`src/rtl/request_unit_ctrl.sv`:
```
// Request unit FSM: sequences fetch and data requests, latches halt, counts retired instructions.
// Define REQ_PERF_CNT_EN to add the istall_cnt/dstall_cnt stall counters.
module request_unit_ctrl #(
  parameter int unsigned MAX_WAIT = 64,
  parameter int unsigned INSTR_W  = 32,
  parameter int unsigned WAIT_W   = 8
) (
  input  logic               CLK,
  input  logic               RST,
  input  logic               ihit,
  input  logic               dhit,
  input  logic               CUdren,
  input  logic               CUdwen,
  input  logic               CUhalt,
  output logic               iren,
  output logic               dren,
  output logic               dwen,
  output logic               updatePC,
  output logic               halt,
  output logic               timeout,
  output logic [INSTR_W-1:0] instr_cnt
`ifdef REQ_PERF_CNT_EN
  ,
  output logic [31:0]        istall_cnt,
  output logic [31:0]        dstall_cnt
`endif
);

  typedef enum logic [1:0] {StIdle, StData, StHalt} state_e;

  // MAX_WAIT == 0 disables the timeout; the limit value is then unused.
  localparam bit              TimeoutEn    = (MAX_WAIT != 0);
  localparam int unsigned     WaitLimitInt = (MAX_WAIT == 0) ? 0 : MAX_WAIT - 1;
  localparam logic [WAIT_W-1:0] WaitLimit  = WAIT_W'(WaitLimitInt);

  state_e              state_q;
  logic [WAIT_W-1:0]   wait_q;

  always_comb begin
    iren     = 1'b0;
    updatePC = 1'b0;
    case (state_q)
      StIdle: begin
        iren     = 1'b1;
        updatePC = ihit & ~CUhalt & ~CUdren & ~CUdwen;
      end
      StData:  updatePC = dhit;
      default: ;
    endcase
  end

  always_ff @(posedge CLK) begin
    if (RST) begin
      state_q   <= StIdle;
      dren      <= 1'b0;
      dwen      <= 1'b0;
      halt      <= 1'b0;
      timeout   <= 1'b0;
      instr_cnt <= '0;
      wait_q    <= '0;
`ifdef REQ_PERF_CNT_EN
      istall_cnt <= '0;
      dstall_cnt <= '0;
`endif
    end else begin
      case (state_q)
        StIdle: begin
          if (ihit) begin
            if (CUhalt) begin
              state_q <= StHalt;
              halt    <= 1'b1;
            end else if (CUdren | CUdwen) begin
              // A write takes priority when both request kinds are set.
              state_q <= StData;
              dwen    <= CUdwen;
              dren    <= ~CUdwen;
              wait_q  <= '0;
            end else begin
              instr_cnt <= instr_cnt + INSTR_W'(1);
            end
          end
        end
        StData: begin
          if (dhit) begin
            state_q   <= StIdle;
            dren      <= 1'b0;
            dwen      <= 1'b0;
            wait_q    <= '0;
            instr_cnt <= instr_cnt + INSTR_W'(1);
          end else begin
            if (wait_q != '1) wait_q <= wait_q + WAIT_W'(1);
            // Flag only; the request keeps being held until dhit.
            if (TimeoutEn && wait_q == WaitLimit) timeout <= 1'b1;
          end
        end
        StHalt: ;
        default: state_q <= StIdle;
      endcase
`ifdef REQ_PERF_CNT_EN
      if (state_q == StIdle && !ihit && istall_cnt != '1) istall_cnt <= istall_cnt + 32'd1;
      if (state_q == StData && !dhit && dstall_cnt != '1) dstall_cnt <= dstall_cnt + 32'd1;
`endif
    end
  end

endmodule

```
`config.mk`:
```
export PLATFORM = asap7
export DESIGN_NAME = request_unit_ctrl
export DESIGN_NICKNAME = d
export VERILOG_FILES = /design/src/rtl/request_unit_ctrl.sv
export SDC_FILE = /design/constraint.sdc
export NUM_CORES = 1
export LEC_CHECK = 0
export ABC_AREA = 1
export BUFFER_PORTS_ARGS = -buffer_cell BUFx4_ASAP7_75t_R
export CAP_MARGIN = 30
export CORE_ASPECT_RATIO = 0.8
export CORE_UTILIZATION = 50
export CORNER = TC
export CTS_BUF_LIST = BUFx8_ASAP7_75t_R
export CTS_CLUSTER_SIZE = 25
export DETAILED_ROUTE_END_ITERATION = 10
export PLACE_DENSITY = 0.79
export SYNTH_ARGS = -nofsm -noshare
export SYNTH_HDL_FRONTEND = slang
export SYNTH_SLANG_ARGS = --single-unit
export TNS_END_PERCENT = 30
```
`constraint.sdc`:
```
# times in ps, capacitances in fF
create_clock -name CLK -period 310 [get_ports CLK]
set_input_delay 62 -clock CLK [delete_from_list [all_inputs] [get_ports CLK]]
set_output_delay 62 -clock CLK [all_outputs]
set_load 1 [all_outputs]
```
==> results of run 1 <==
state kept, by name (all words and copies together) (netlist names):
| signal | cells |
|---|---|
| halt | 1 |
| dren | 1 |
| instr_cnt | 32 |
| timeout | 1 |
| dwen | 1 |
| wait_q | 8 |
| state_q | 2 |
per-layer routing:
metal  global-route usage (%)  part of all wire [%]  vias up
M7                          0                     0        -
M6                          0                     0        0
M5                       2.19                   3.2        0
M4                       2.12                   8.1       32
M3                       15.4                    46      134
M2                       19.1                    43     1807
M1                          -                     -     1401
through the flow:
stage	hold WS, ps	total power, mW
2_1_floorplan	49.6	0.222
3_3_place_gp	51.4	0.230
4_1_cts	44.5	0.357
5_1_grt	44.4	0.364
6_report	43.9	0.356
3_5_place_dp	52.2	0.231
cell usage after synthesis:
master	count	area, sq um
NOR3x1	8	1.28
NOR2x1	84	7.35
AOI21x1	22	2.57
AO21x1	9	0.787
AND2x2	25	2.19
AND4x1	4	0.408
DFFHQNx1	46	13.4
NAND3x1	10	1.60
OA21x2	8	0.816
AND3x1	12	1.05
NOR2x2	3	0.437
OR3x1	2	0.175
BUFx3	4	0.350
BUFx2	7	0.510
INVx2	2	0.117
NAND2x1	72	6.30
BUFx6f	2	0.292
AO221x1	1	0.146
OAI22x1	1	0.146
OR4x1	3	0.306
INVx1	63	2.76
XOR2x2	4	0.642
OAI21x1	27	3.15
BUFx12f	1	0.262
what timing repair did:
action	4_1_cts	5_1_grt
pin swaps	0	1
setup buffers	7	1
endpoints found under the setup margin	1	4
resized for setup	2	1
critical path: cells and delay by family, from the launching register on:
kind | cells | cell delay (ps)
AOI/OAI and AO/OA | 1 | 12
and+or+nand+nor | 4 | 81
DFF | 1 | 67
buffers and inverters | 5 | 125
power by group:
group,switching (mW),total [mW],internal (mW)
clock network,0.0595,0.127,0.0673
logic,0.0266,0.0464,0.0198
registers,0.00299,0.182,0.179
worst min path at each step:
stage	cells past startpoint	endpoint	from	slack, ps
global placement	1	dren	dren	51
global route	3	dren	CUdwen	44
finish	3	dren	CUdwen	44
CTS	3	dren	CUdwen	45
floorplan	1	dwen	dwen	50
detailed placement	1	dren	dren	52
cell families (layout without fill, tap and decap cells):
family                    Yosys count  in the layout  share of synthesized area, %
xor gates and xnor gates            4              4                          1.36
DFF                                46             46                          28.5
buffers and inverters              79            132                          9.11
and+or+nand+nor                   223            223                          44.8
AOI/OAI and AO/OA                  68             68                          16.2
cell type report:
type	instances	share of cell area [%]
multi-input combinational	295	53.9
sequential	46	24.6
timing repair buffer	59	10.8
inverter	65	5.26
tap	62	3.31
clock buffer	6	1.92
clock inverter	2	0.187
==> results_dict.tcl, run 1 <==
set metrics [dict create \
    outcome "completed" \
    placed_area_sq_um 52.6 \
    clk_path_buf_depth 2 \
    m2_length_um 372 \
    grt_pass1_wl_mm 1.42 \
    drive_gt1_share_pct 23.3 \
    fin_cells 535 \
    drt-initial-drc-count 60 \
    via_count 3374 \
    worstHoldPathType "input port to flop" \
    maxSlewHeadroom_pct 67.0 \
    syn_inst 420 \
    place_inst 519 \
    design_area_sq_um 54.6 \
    wl_per_cell_um 1.62 \
    drc 0 \
    area.sequential_sq_um 13.4 \
    hold_viol_final 0 \
    setup_viol 0 \
    required_ps 347 \
    syn-cell-area_sq_um 47.1 \
    yosysSeqAreaShare_pct 28.5 \
    routed-wl-m4_um 70 \
    crit_path_max_incr_delay_ps 67 \
    critPathCapture "instr_cnt[24]" \
    cts_tree "built" \
    drt-pass1-iter-count 3 \
    cap_violations 0 \
    tns_ps 0 \
    arrival_ps 338 \
    dieArea_sq_um 137 \
    antenna_left 0 \
    grt_pass1_vias 3203 \
    cts_buffers 5 \
    place_congestion 0.541 \
    crit_type "flop to flop" \
    clock_skew_ps 3.78 \
    slew_violations 0 \
    hpwl_um 670 \
    cts_root_buf "BUFx8" \
    routed_wirelength_um 868 \
    start_kind "flop" \
    ios 45 \
    fin_nets 479 \
    synth-seq-cells 46 \
    setup_ws_ps 8.78 \
    synth_area_per_cell_sq_um 0.112 \
    fp.dieH_um 10.7 \
    htree_levels 2 \
    synth.net_count 427 \
    clk_latency_ps 50 \
    pre_cts_slack_ps 16.4 \
    numPortBuffers 44 \
    routed_via_density 6.31 \
    grt_max_degree 24 \
    fillCellCount 529 \
    regToRegSetupSlack_ps 9 \
    worst_pin_slew_ps 106 \
    dr_wl_m3_um 396 \
    crit_chain "INVx2 > AND3x1 > INVx1 > OAI21x1 > BUFx10 > BUFx3 > BUFx3 > NAND3x1 > AND2x2 > NOR2x1" \
    startpoint "state_q[0]" \
    power_density_nw_per_um2 6520 \
    rr_endpoint "instr_cnt[24]" \
    ys_types 24 \
    critPathMaxFanout 12 \
    p_leak_nw 49.3 \
    cpMostUsedCell "BUFx3" \
    ir_drop_mv 4.06 \
    fmax_ghz 3.32 \
    initial_utilization_pct 52.0 \
    final_cell_mix "84 x NOR2x1, 71 x NAND2x1, 64 x INVx1" \
    clk_pin_slew_ps 18 \
    grt_use_total_pct 8.00 \
    area_delta_synth_final_pct 16.0 \
    final_common_cell "NOR2x1" \
    cts.sinks 46 \
    grt_overflow 0 \
    multi_input_area_sq_um 29.4 \
    die-width_um 12.8 \
    r2r-start "state_q[0]" \
    hold_buffers 0 \
    fin_crit_ps 301 \
    rsz0062_at_grt "true" \
    diodes 0 \
    slowest_stage "DFFHQNx1" \
    core_sq_um 90.4 \
    yosys_warnings 1 \
    worst_setup_path_end_kind "flop" \
    final_util_pct 60.4 \
    ff2ff_path_depth 10 \
    placementRows 31 \
    min_period_over_period_pct 97.2 \
]
Power figures use the tool's default switching activity.
==> run 2: changes to the inputs <==
--- a/config.mk
+++ b/config.mk
@@ -6,6 +6,7 @@
 export NUM_CORES = 1
 export LEC_CHECK = 0
 export ABC_AREA = 1
+export ABC_CLOCK_PERIOD_IN_PS = 310
 export BUFFER_PORTS_ARGS = -buffer_cell BUFx4_ASAP7_75t_R
 export CAP_MARGIN = 30
 export CORE_ASPECT_RATIO = 0.8
@@ -15,6 +16,7 @@
 export CTS_CLUSTER_SIZE = 25
 export DETAILED_ROUTE_END_ITERATION = 10
 export PLACE_DENSITY = 0.79
+export RECOVER_POWER = 100
 export SYNTH_ARGS = -nofsm -noshare
 export SYNTH_HDL_FRONTEND = slang
 export SYNTH_SLANG_ARGS = --single-unit
==> results_dict.tcl, run 2 (synthesis results as in run 1) <==
set metrics [dict create \
    maxSlewHeadroom_pct 67.0 \
    slowest_stage "DFFHQNx1" \
    arrival_ps 338 \
    area_delta_synth_final_pct 16.0 \
    cts.sinks 46 \
    ios 45 \
    setup_viol 0 \
    rsz0062_at_grt "true" \
    fin_crit_ps 301 \
    place_inst 519 \
    hpwl_um 670 \
    top_regs "instr_cnt: 32 flops, wait_q: 8 flops, state_q: 2 flops" \
    hold_path_depth 3 \
    clk_pin_slew_ps 18 \
    routed_via_density 6.31 \
    grt_overflow 0 \
    cap_violations 0 \
    drive_gt1_share_pct 23.0 \
    regToRegSetupSlack_ps 9 \
    ir_drop_mv 4.06 \
    cts_buffers 5 \
    top_register "instr_cnt" \
    drt-pass1-iter-count 3 \
    p_total_uw 356 \
    worst_pin_slew_ps 106 \
    min_period_over_period_pct 97.2 \
    power_density_nw_per_um2 6520 \
    crit_path_max_incr_delay_ps 67 \
    cpMostUsedCell "BUFx3" \
    fin_nets 479 \
    crit_chain "INVx2 > AND3x1 > INVx1 > OAI21x1 > BUFx10 > BUFx3 > BUFx3 > NAND3x1 > AND2x2 > NOR2x1" \
    fillCellCount 530 \
    antenna_left 0 \
    clock_skew_ps 3.78 \
    fmax_ghz 3.32 \
    clk_path_buf_depth 2 \
    cts_root_buf "BUFx8" \
    dieArea_sq_um 137 \
    wl_per_cell_um 1.62 \
    start_kind "flop" \
    routed_wirelength_um 868 \
    grt_max_degree 24 \
    crit_type "flop to flop" \
    drc 0 \
    tns_ps 0 \
    worstHoldPathType "input port to flop" \
    final_cell_mix "84 x NOR2x1, 71 x NAND2x1, 65 x INVx1" \
    fin_cells 535 \
    required_ps 347 \
    final_common_cell "NOR2x1" \
    cts_tree "built" \
    drt-initial-drc-count 60 \
    critPathMaxFanout 12 \
    diodes 0 \
    hold_buffers 0 \
    place_congestion 0.541 \
    via_count 3374 \
    p_leak_nw 49.2 \
    hold_viol_final 0 \
    grt_pass1_wl_mm 1.42 \
    numPortBuffers 44 \
    worst_setup_path_end_kind "flop" \
    grt_pass1_vias 3203 \
    core_sq_um 90.4 \
    ff2ff_path_depth 10 \
    largest_reg_flops 32 \
    slew_violations 0 \
    placementRows 31 \
    outcome "completed" \
    grt_use_total_pct 8.00 \
    initial_utilization_pct 52.0 \
    htree_levels 2 \
    die-width_um 12.8 \
    fp.dieH_um 10.7 \
    clk_latency_ps 50 \
]
## run 2: cell count changes in the layout (fill, tap and decap cells not counted)
cell,delta
INVx1,+1
INVx2,-1
## run 2: path summary, 6_finish.rpt
check / startpoint / endpoint
worst min register to register: dren / dren
worst max register to register: state_q[0] / instr_cnt[24]
worst max-delay path: state_q[0] / instr_cnt[24]
worst min-delay path: CUdwen / dren
## run 2: metrics by stage
step / worst slack [ps] / hold slack, ps / area, sq um / utilization, %
6_report: 8.78 / 43.9 / 54.6 / 60.4
5_1_grt: -0.890 / 44.4 / 54.6 / 60.4
4_1_cts: 8.57 / 44.5 / 54.4 / 60.2
3_5_place_dp: 16.4 / 52.2 / 52.6 / 58.2
3_3_place_gp: 18.7 / 51.4 / 52.6 / 58.2
2_1_floorplan: 58.6 / 49.6 / 47.0 / -
## run 2: routing by layer
layer	wire, um	track usage [%]	vias to the layer above
M3	396	15.4	134
M1	-	-	1401
M7	0	0	-
M5	28	2.19	0
M4	70	2.12	32
M2	372	19.1	1807
M6	0	0	0
## run 2: worst max-delay path, delay by kind of cell (launching register included)
family                 cells  cell delay, ps
AOI/OAI and AO/OA          1              12
buffers and inverters      5             125
DFF                        1              67
and+or+nand+nor            4              81
## run 2: area by class of cell
class / count / area (sq um) / share of cell area [%]
clock buffer: 6 / 1.05 / 1.92
timing repair buffer: 59 / 5.92 / 10.8
clock inverter: 2 / 0.102 / 0.187
sequential: 46 / 13.4 / 24.6
inverter: 65 / 2.86 / 5.24
tap: 62 / 1.81 / 3.31
multi-input combinational: 295 / 29.4 / 53.9
## run 2: report_power, final
part	total (mW)	leakage [nW]	internal (mW)	switching, mW
logic	0.0464	37.6	0.0198	0.0266
clock network	0.127	1.51	0.0673	0.0595
registers	0.182	10.1	0.179	0.00299
total	0.356	49.2	0.266	0.0891
## run 2: repair_timing
item | in CTS | in global routing
pin swaps | 0 | 1
resized for setup | 2 | 1
setup endpoints to repair | 1 | 4
setup buffers | 7 | 1
==> run 3: changes to the inputs <==
--- a/config.mk
+++ b/config.mk
@@ -15,6 +15,7 @@
 export CTS_BUF_LIST = BUFx8_ASAP7_75t_R
 export CTS_CLUSTER_SIZE = 25
 export DETAILED_ROUTE_END_ITERATION = 10
+export MAX_ROUTING_LAYER = M5
 export PLACE_DENSITY = 0.79
 export RECOVER_POWER = 100
 export SYNTH_ARGS = -nofsm -noshare
==> results_dict.tcl, run 3 (synthesis results as in run 1) <==
set metrics [dict create \
    worstHoldPathType "input port to flop" \
    hold_path_end "dren" \
    diodes 0 \
    setup_viol 0 \
    slew_violations 0 \
    cts_buffers 5 \
    ff2ff_path_depth 10 \
    grt_pass1_wl_mm 1.44 \
    arrival_ps 336 \
    fp.dieH_um 10.7 \
    wl_per_cell_um 1.61 \
    clk_pin_slew_ps 19 \
    numPortBuffers 44 \
    ios 45 \
    rr_endpoint "instr_cnt[28]" \
    outcome "completed" \
    drt-pass1-iter-count 3 \
    clk_latency_ps 49 \
    fillCellCount 510 \
    setup_ws_ps 10.8 \
    r2r-start "state_q[0]" \
    initial_utilization_pct 52.0 \
    routed_wirelength_um 862 \
    regToRegSetupSlack_ps 11 \
    drc 0 \
    fmax_ghz 3.34 \
    final_common_cell "NOR2x1" \
    cap_violations 0 \
    core_sq_um 90.4 \
    hold_path_depth 3 \
    power_density_nw_per_um2 6590 \
    antenna_left 0 \
    critPathMaxFanout 13 \
    p_leak_nw 49.0 \
    hp-start "CUdwen" \
    place_congestion 0.606 \
    hold_buffers 0 \
    cts_root_buf "BUFx8" \
    crit_type "flop to flop" \
    hpwl_um 666 \
    dieArea_sq_um 137 \
    clk_path_buf_depth 2 \
    largest_reg_flops 32 \
    clock_skew_ps 3.27 \
    required_ps 346 \
    area_delta_synth_final_pct 15.8 \
    pre_cts_slack_ps 15.1 \
    p_total_uw 359 \
    worst_pin_slew_ps 103 \
    top_regs "instr_cnt: 32 flops, wait_q: 8 flops, state_q: 2 flops" \
    drt-initial-drc-count 64 \
    drive_gt1_share_pct 23.0 \
    grt_overflow 0 \
    fin_nets 479 \
    htree_levels 2 \
    cts_tree "built" \
    grt_use_total_pct 10.4 \
    hold_viol_final 0 \
    grt_max_degree 24 \
    top_register "instr_cnt" \
    routed_via_density 6.19 \
    die-width_um 12.8 \
    worst_setup_path_end_kind "flop" \
    timing.hold.ws_ps 43.8 \
    cts.sinks 46 \
    via_count 3314 \
    maxSlewHeadroom_pct 67.7 \
    fin_crit_ps 299 \
    ir_drop_mv 3.21 \
    final_cell_mix "84 x NOR2x1, 72 x NAND2x1, 64 x INVx1" \
    placementRows 31 \
    rsz0062_at_grt "false" \
    final_util_pct 60.3 \
    min_period_over_period_pct 96.5 \
    start_kind "flop" \
    tns_ps 0 \
    grt_pass1_vias 3243 \
]
## run 3: report_power, final
group          switching [mW]  internal [mW]  leakage, nW
registers             0.00298          0.179         10.1
clock network          0.0625         0.0685         1.59
logic                  0.0263         0.0193         37.3
## run 3: worst max path at each step
stage,startpoint,to,slack (ps)
floorplan,state_q[0],wait_q[5],59
global placement,CUhalt,instr_cnt[19],19
detailed placement,CUdwen,instr_cnt[19],15
CTS,state_q[0],updatePC,10
global route,state_q[0],instr_cnt[24],3
finish,state_q[0],instr_cnt[28],11
## run 3: timing repair
item / 4_1_cts / 5_1_grt
endpoints found under the setup margin: 1 / 0
setup buffers: 8 / 0
resized for setup: 2 / 0
## run 3: worst max-delay path, stage by stage (launching register included)
cell      delay [ps]
DFFHQNx1          68
INVx2             15
AND3x1            31
INVx1             14
OAI21x1           10
BUFx10            23
BUFx3             35
BUFx2             36
NAND3x1           15
AND2x2            24
NOR2x1            11
## run 3: routing by layer
layer  wire, um  share of wire [%]  GRT usage (%)  vias up
M4           61                7.1           1.92       32
M2          382                 44           19.8     1763
M1            -                  -              -     1401
M6            0                  0              -        0
M3          393                 46           15.4      118
M7            0                  0              -        -
M5           25                2.9           1.57        0
## run 3: layout make-up
class	count	area, sq um	area share (%)
multi-input cells	295	29.3	53.9
repair buffers	59	5.86	10.8
flip-flops and latches	46	13.4	24.6
well taps	62	1.81	3.32
clock buffers	6	1.05	1.93
inverters	65	2.86	5.24
clock inverters	2	0.146	0.268
## run 3: per-stage QoR
stage                     cells  area (sq um)
after floorplan             420          47.0
final                       535          54.5
after global routing        535          54.5
after detailed placement    519          52.6
after CTS                   535          54.6
after global placement      519          52.6
